### src/rtl/alu_pkg.sv
// Shared ALU datapath types and constants: sequencer states, operation encoding,
// and default operand/chunk widths shared with the combinational add unit.
package alu_pkg;

  typedef enum logic [1:0] {
    IDLE = 2'd0,
    CALC = 2'd1,
    DONE = 2'd2
  } state_e;

  localparam logic OP_ADD = 1'b0;
  localparam logic OP_SUB = 1'b1;

  localparam int DEF_WIDTH = 64;
  localparam int DEF_CHUNK = 16;

endpackage

### src/rtl/add_chunk.sv
// CHUNK-bit ripple slice used once per cycle by the sequential add/subtract unit.
module add_chunk #(
  parameter int CHUNK = 16
) (
  input  logic [CHUNK-1:0] a,
  input  logic [CHUNK-1:0] b,
  input  logic             cin,
  output logic [CHUNK-1:0] sum,
  output logic             cout
);

  logic [CHUNK:0] total;

  assign total = {1'b0, a} + {1'b0, b} + {{CHUNK{1'b0}}, cin};
  assign sum   = total[CHUNK-1:0];
  assign cout  = total[CHUNK];

endmodule

### src/rtl/add_sub_seq.sv
// Multi-cycle WIDTH-bit add/subtract: one CHUNK-bit slice per clock through a single
// narrow adder, operands shifted down and result shifted in from the top.
module add_sub_seq
  import alu_pkg::*;
#(
  parameter int WIDTH = DEF_WIDTH,
  parameter int CHUNK = DEF_CHUNK
) (
  input  logic             clk,
  input  logic             rst_n,
  input  logic             in_valid,
  output logic             in_ready,
  input  logic [WIDTH-1:0] A,
  input  logic [WIDTH-1:0] B,
  input  logic             select,
  output logic             out_valid,
  input  logic             out_ready,
  output logic [WIDTH-1:0] Result,
  output logic             carry_out,
  output logic             overflow,
  output logic             zero
);

  localparam int NCHUNK = WIDTH / CHUNK;
  localparam int CW     = (NCHUNK > 1) ? $clog2(NCHUNK) : 1;

  if (((WIDTH % CHUNK) != 0) || (NCHUNK < 2)) begin : g_param_err
    $error("add_sub_seq: WIDTH must be a multiple of CHUNK with at least two chunks");
  end

  state_e           state_q, state_d;
  logic [CW-1:0]    cnt_q, cnt_d;
  logic             carry_q, carry_d;
  logic [WIDTH-1:0] a_q, a_d;
  logic [WIDTH-1:0] b_q, b_d;
  logic [WIDTH-1:0] res_q, res_d;
  logic             cout_q, cout_d;
  logic             ovf_q, ovf_d;
  logic             zero_q, zero_d;

  logic [CHUNK-1:0] sum_w;
  logic             cout_w;

  add_chunk #(.CHUNK(CHUNK)) u_add_chunk (
    .a    (a_q[CHUNK-1:0]),
    .b    (b_q[CHUNK-1:0]),
    .cin  (carry_q),
    .sum  (sum_w),
    .cout (cout_w)
  );

  always_comb begin
    state_d = state_q;
    cnt_d   = cnt_q;
    carry_d = carry_q;
    a_d     = a_q;
    b_d     = b_q;
    res_d   = res_q;
    cout_d  = cout_q;
    ovf_d   = ovf_q;
    zero_d  = zero_q;
    case (state_q)
      IDLE: begin
        if (in_valid) begin
          // SUB is A + ~B + 1: invert B once here and seed the carry with select.
          a_d     = A;
          b_d     = (select == OP_SUB) ? ~B : B;
          carry_d = (select == OP_SUB);
          cnt_d   = '0;
          state_d = CALC;
        end
      end
      CALC: begin
        a_d     = a_q >> CHUNK;
        b_d     = b_q >> CHUNK;
        res_d   = {sum_w, res_q[WIDTH-1:CHUNK]};
        carry_d = cout_w;
        cnt_d   = cnt_q + CW'(1);
        if (cnt_q == CW'(NCHUNK - 1)) begin
          // On the last slice the low chunk of a_q/b_q holds the operand MSBs.
          state_d = DONE;
          cout_d  = cout_w;
          ovf_d   = (a_q[CHUNK-1] == b_q[CHUNK-1]) && (sum_w[CHUNK-1] != a_q[CHUNK-1]);
          zero_d  = ~|res_d;
        end
      end
      DONE: begin
        if (out_ready) state_d = IDLE;
      end
      default: state_d = IDLE;
    endcase
  end

  always_ff @(posedge clk or negedge rst_n) begin
    if (!rst_n) begin
      state_q <= IDLE;
      cnt_q   <= '0;
      carry_q <= 1'b0;
      a_q     <= '0;
      b_q     <= '0;
      res_q   <= '0;
      cout_q  <= 1'b0;
      ovf_q   <= 1'b0;
      zero_q  <= 1'b0;
    end else begin
      state_q <= state_d;
      cnt_q   <= cnt_d;
      carry_q <= carry_d;
      a_q     <= a_d;
      b_q     <= b_d;
      res_q   <= res_d;
      cout_q  <= cout_d;
      ovf_q   <= ovf_d;
      zero_q  <= zero_d;
    end
  end

  assign in_ready  = (state_q == IDLE);
  assign out_valid = (state_q == DONE);
  assign Result    = res_q;
  assign carry_out = cout_q;
  assign overflow  = ovf_q;
  assign zero      = zero_q;

endmodule

### config.mk
export PLATFORM = asap7
export DESIGN_NAME = add_sub_seq
export DESIGN_NICKNAME = d
export VERILOG_FILES = /design/src/rtl/alu_pkg.sv /design/src/rtl/add_chunk.sv /design/src/rtl/add_sub_seq.sv
export SDC_FILE = /design/constraint.sdc
export NUM_CORES = 1
export LEC_CHECK = 0
export ABC_AREA = 0
export BUFFER_PORTS_ARGS = -buffer_cell BUFx3_ASAP7_75t_R
export CORE_ASPECT_RATIO = 1.25
export CORE_MARGIN = 1
export CORE_UTILIZATION = 49
export CORNER = TC
export CTS_BUF_LIST = BUFx8_ASAP7_75t_R
export DETAILED_ROUTE_END_ITERATION = 16
export PLACE_DENSITY = 0.84
export SETUP_SLACK_MARGIN = 30.0
export SLEW_MARGIN = 15
export SYNTH_ARGS = -nofsm -noshare
export SYNTH_HDL_FRONTEND = slang
export SYNTH_HIERARCHICAL = 1
export SYNTH_MINIMUM_KEEP_SIZE = 0
export SYNTH_SLANG_ARGS = --single-unit
### constraint.sdc
# times in ps, capacitances in fF
create_clock -name clk -period 596 [get_ports clk]
set_clock_uncertainty 15 [all_clocks]
set_input_delay 59.6 -clock clk [delete_from_list [all_inputs] [get_ports clk]]
set_output_delay 59.6 -clock clk [all_outputs]
set_load 0.5 [all_outputs]
==> flow_summary.toml, run 1 <==
[power]
max-vdd-ir-drop_mv = 7.30
total_leakage_power_nw = 127
p_per_area_nw_per_um2 = 13800

[sta]
holdWs_ps = 5.78
rsz0062_at_grt = "no"
slew_headroom_pct = 25.8
fin_crit_sh_pct = 88.2
tightest_slew_ps = 237
drv_slew = 0
finalSetupTns_ps = 0
fin_crit_ps = 526
fmaxAchievable_mhz = 1900
hold_viol_final = 0
setup_viol = 0

[cts]
cts_tree = "done"
ctsResizeCount = 0
cts_buffers = 17
root_buffer = "BUFx8"
cts_setup_buffers = 0
worst_skew_pair.late_latency_ps = 67
clk_pin_slew_worst_paths_ps = 19
cts_buffer_depth = 2
ctsHtreeMaxLevel = 4
postCtsHoldBufs = 19
cts.sinks = 200

[yosys]
synth.area.top_cells = "DFFASRHQNx1, XNOR2x2, OA222x2, INVx1, OR3x1"
ys.flop_type = "DFFASRHQNx1"
synth_commonest_cells = "DFFASRHQNx1, INVx1, OR3x1"
synth.most_common_cell = "DFFASRHQNx1"
yosysTopAreaCell = "DFFASRHQNx1"
synthDistinctLibCells = 35
synth_warnings = 33
synth_cells = 1095
synth_area_sq_um = 164
ys_ff_latch = 200
ys_seq_area_share_pct = 46.2
netlist.area_leader.share_pct = 46.2
async_flop_share_pct = 100
avgSynthCellArea_sq_um = 0.150

[critical_path]
end_kind = "register"
r2r_end = "zero$_DFFE_PN0P_"
crit_required_ps = 627
slowest_stage = "DFFASRHQNx1"
setup.worst_path.class = "register to register"
worst-path-max-fanout = 7
path_cells = "INVx1 > FAx1 > INVx1 > FAx1 > INVx1 > MAJx2 > MAJx2 > AO21x1 > AO21x1 > XOR2x2 > OR4x1 > OR5x1 > INVx1 > AND4x1 > AO32x2"
start_kind = "register"
max_stage_delay_ps = 64
path_common_cell = "INVx1"
r2r_start = "a_q[0]$_DFFE_PN0P_"
arrival_ps = 557
r2r_slack_ps = 70
r2r_cells = 15

[placement]
place_area_sq_um = 189
io_buffer_count = 201
gp_congestion = 0.582
hpwl_microns = 2520
place_inst = 1575

[detailed_routing]
first_pass_iters = 4
wl_m2_microns = 1140
vias_per_cell = 7.06
routed_wl_microns = 3420
wire_per_inst_microns = 2.11
initialDrtViolationCount = 449
wl_m3_microns = 1760
top_layer_used = "M5"
drc = 0
ant_nets = 0
num_vias = 11500
wl_m4_microns = 398

[hold_path]
hold_path_end = "state_q[1]$_DFFE_PN0P_"
hold_path.class = "input port to register"
min_delay_path_depth = 3
min_from = "out_ready"

[floorplanning]
row_count = 75
die_h_microns = 22.5
die_area_sq_um = 412
io_pins = 202
fp.dieW_microns = 18.4
core-area_sq_um = 330
start_util_pct = 49.7

[run]
drv_cap = 0

[cells_and_area]
seq_area_sq_um = 75.8
fin_nets = 1600
final_util_pct = 59.2
multiInputGateArea_sq_um = 73.6
n_antenna_cell = 0
layout.cells.non_filler = 1624
fillers = 1629
stdcell_area_sq_um = 196
final_layout_size_suffix_gt1_share_pct = 40.4
area_delta_synth_final_pct = 19.3

[status]
status = "completed"

[grt]
grt_start_max_net_pins = 195
grt_pass1_vias = 10500
grt_overflow_total = 0
grt_pass1_wl_microns = 5360
grtUsageTotal_pct = 9.97
stage by stage:
step	total power [mW]	worst slack (ps)
floorplan	2.22	96.5
global placement	2.41	83.4
detailed placement	2.44	74.2
CTS	2.68	71.5
global route	2.79	56.9
finish	2.69	70.1
layout by cell type, fill, tap and decap left out, types with 2 or more instances in the layout:
master,n
INVx6,2
XNOR2x2,68
TIEHIx1,200
INVx1,178
AO211x2,2
MAJx2,16
BUFx24,2
AOI211x1,4
OR3x1,72
BUFx8,17
OAI21x1,20
AND5x1,3
AOI21x1,51
OA21x2,51
AND3x1,24
XOR2x2,24
DFFASRHQNx1,200
BUFx10,3
NOR2x1,3
AO21x1,31
AND4x1,14
BUFx2,19
OA211x2,51
OR4x1,2
OR2x2,3
NAND2x1,54
FAx1,2
BUFx3,206
INVx4,3
INVx3,2
AO221x1,2
AO32x1,16
OA222x2,48
OR5x1,2
AND2x2,71
layout make-up:
| type | count | area share, % |
|---|---|---|
| well taps | 150 | 2.24 |
| clock inverters | 11 | 0.604 |
| flip-flops and latches | 200 | 38.8 |
| clock buffers | 17 | 1.52 |
| inverters | 177 | 3.97 |
| tie cells | 200 | 4.47 |
| multi-input cells | 637 | 37.6 |
| repair buffers | 232 | 10.8 |
state kept, by name, indices dropped and copies added, names as in the netlist:
register   cells
Result        64
a_q           64
b_q           64
cnt_q          2
state_q        2
carry_out      1
carry_q        1
overflow       1
zero           1
critical path, delay by kind of cell, from the launching register on:
kind | cells | cell delay, ps
XOR/XNOR | 1 | 29
AO/OA/AOI/OAI | 3 | 102
flip-flops | 1 | 64
adder cells (fa/ha/maj) | 4 | 118
AND/OR/NAND/NOR | 3 | 109
buffers and inverters | 4 | 67
kinds of logic after synthesis:
family | share of synthesized area, %
DFF | 46.2
and+or+nand+nor | 13.5
adders and majority gates | 1.53
buffers and inverters | 8.85
other | 0.0267
xor gates and xnor gates | 9.00
AOI/OAI and AO/OA | 20.8
worst max-delay path by stage:
stage	from	endpoint
3_3_place_gp	a_q[0]$_DFFE_PN0P_	zero$_DFFE_PN0P_
3_5_place_dp	a_q[0]$_DFFE_PN0P_	zero$_DFFE_PN0P_
4_1_cts	a_q[0]$_DFFE_PN0P_	zero$_DFFE_PN0P_
2_1_floorplan	a_q[0]$_DFFE_PN0P_	zero$_DFFE_PN0P_
5_1_grt	a_q[0]$_DFFE_PN0P_	zero$_DFFE_PN0P_
6_report	a_q[0]$_DFFE_PN0P_	zero$_DFFE_PN0P_
per-layer routing:
metal	global-route usage, %	up-vias
M7	0	-
M6	0	0
M5	3.06	0
M4	3.20	97
M3	20.6	832
M2	22.1	6295
M1	-	4247
power by group:
part           switching [mW]  total [mW]  internal, mW
Sequential              0.132       0.828         0.696
Clock                   0.140       0.246         0.106
Combinational           0.786        1.62         0.830
Total                    1.06        2.69          1.63
No activity file was read; power rests on OpenSTA's default activity.
==> run 2, diff against run 1 <==
CELL_PAD_IN_SITES_DETAIL_PLACEMENT = 1   (was default)
CELL_PAD_IN_SITES_GLOBAL_PLACEMENT = 1   (was default)
CORE_MARGIN = 1.2   (was 1)
CORE_UTILIZATION = 48   (was 49)
PLACE_DENSITY = 0.95   (was 0.84)
==> run 2 against run 1 <==
Compared with the run above:
- sequential share of layout area fell by 0.12 points
- hold slack improved by 7.9 ps
- total power rose by 1.8%
- clock power rose by 4%
- die area rose by 5.9%
- via count rose by 2.7%
- critical endpoint unchanged
- highest routed layer is now M6
- sequential cell count did not move
- non-clock buffer count rose by 2
- design area rose by 0.31%
==> flow_summary.toml, run 2 (same netlist as run 1, synthesis figures left out) <==
[status]
status = "completed"

[detailed_routing]
wire_per_inst_microns = 2.52
first_pass_iters = 4
initialDrtViolationCount = 334
num_vias = 11800
drc = 0
routed_wl_microns = 4110
ant_nets = 0
vias_per_cell = 7.23

[critical_path]
path_common_cell = "INVx1"
worst-path-max-fanout = 7
end_kind = "register"
max_stage_delay_ps = 65
start_kind = "register"
arrival_ps = 560
setup.worst_path.class = "register to register"
path_cells = "INVx1 > FAx1 > INVx1 > FAx1 > INVx1 > MAJx2 > MAJx2 > AO21x1 > AO21x1 > XOR2x2 > OR4x1 > OR5x1 > INVx1 > AND4x1 > AO32x2"
crit_required_ps = 630
slowest_stage = "DFFASRHQNx1"

[grt]
grt_start_max_net_pins = 106
grt_pass1_wl_microns = 6240
grt_pass1_vias = 11000
grtUsageTotal_pct = 11.3
grt_overflow_total = 0

[sta]
fin_crit_sh_pct = 88.3
rsz0062_at_grt = "no"
drv_slew = 0
setup_viol = 0
hold_viol_final = 0
finalSetupTns_ps = 0
tightest_slew_ps = 294
fin_crit_ps = 527
fmaxAchievable_mhz = 1900
slew_headroom_pct = 8.11

[cells_and_area]
fillers = 2305
fin_nets = 1602
area_delta_synth_final_pct = 19.7
multiInputGateArea_sq_um = 73.6
layout_common_cells = "BUFx3, DFFASRHQNx1, TIEHIx1"
n_antenna_cell = 0
layout.cells.non_filler = 1630
final_layout_size_suffix_gt1_share_pct = 40.5
stdcell_area_sq_um = 196
seq_area_sq_um = 75.8
final_common_cell = "BUFx3"

[cts]
clk_pin_slew_worst_paths_ps = 20
postCtsHoldBufs = 17
cts.sinks = 200
cts_buffer_depth = 2
ctsHtreeMaxLevel = 4
ctsResizeCount = 0
cts_setup_buffers = 0
root_buffer = "BUFx8"
cts_buffers = 17
worst_skew_pair.late_latency_ps = 68
cts_tree = "done"

[placement]
place_inst = 1578
place_area_sq_um = 190
hpwl_microns = 3060
io_buffer_count = 201
gp_congestion = 0.569

[run]
drv_cap = 0

[power]
p_per_area_nw_per_um2 = 14000
max-vdd-ir-drop_mv = 5.97
total_leakage_power_nw = 127

[floorplanning]
io_pins = 202
die_area_sq_um = 437
core-area_sq_um = 334
fp.dieW_microns = 18.9
die_h_microns = 23.1
row_count = 75
start_util_pct = 49.2

[hold_path]
hold_path.class = "input port to async pin"
-- run 2: worst max-delay path, delay by kind of cell (launching register included) --
family / cells / cell delay (ps)
adder cells (fa/ha/maj): 4 / 117
AND/OR/NAND/NOR: 3 / 110
AO/OA/AOI/OAI: 3 / 103
buffers and inverters: 4 / 67
flip-flops: 1 / 65
XOR/XNOR: 1 / 30
-- run 2: path summary, 6_finish.rpt --
| path | start | cells past startpoint | slack, ps | to |
|---|---|---|---|---|
| max reg2reg | a_q[0]$_DFFE_PN0P_ | 15 | 69 | zero$_DFFE_PN0P_ |
| max | a_q[0]$_DFFE_PN0P_ | 15 | 69 | zero$_DFFE_PN0P_ |
| min reg2reg | b_q[53]$_DFFE_PN0P_ | 1 | 41 | b_q[53]$_DFFE_PN0P_ |
| min | rst_n | 3 | 14 | Result[6]$_DFFE_PN0P_ |
| max in group asynchronous | rst_n | 4 | 386 | a_q[44]$_DFFE_PN0P_ |
| min in group clk | A[48] | 3 | 14 | a_q[48]$_DFFE_PN0P_ |
-- run 2: layout make-up --
type | instances | share of cell area (%)
Timing Repair Buffer | 234 | 10.7
Clock buffer | 17 | 1.52
Tie cell | 200 | 4.46
Inverter | 177 | 3.96
Sequential cell | 200 | 38.6
Multi-Input combinational cell | 637 | 37.5
Tap cell | 150 | 2.23
Clock inverter | 15 | 0.958
-- run 2: power breakdown --
part	switching (mW)	internal, mW
registers	0.137	0.696
clock network	0.148	0.109
logic	0.816	0.833
-- run 2: metal layers --
| layer | routed length (microns) | vias up | global-route usage (%) | part of all wire [%] |
|---|---|---|---|---|
| M7 | 0 | - | 0 | 0 |
| M6 | 2 | 0 | 0 | 0.049 |
| M5 | 113 | 2 | 2.55 | 2.8 |
| M4 | 447 | 90 | 3.91 | 11 |
| M3 | 2240 | 823 | 25.5 | 55 |
| M2 | 1300 | 6610 | 22.7 | 32 |
| M1 | - | 4255 | - | - |
-- run 2: stage by stage --
step                      util [%]  hold WS (ps)  setup WS (ps)  total power, mW
after floorplan                  -          23.4           96.5             2.22
after global placement        56.8          41.3           82.6             2.42
after detailed placement      56.9          41.7           76.1             2.47
after CTS                     58.7          4.54           72.5             2.73
after global routing          58.8          8.85           53.5             2.83
final                         58.8          13.6           69.4             2.74
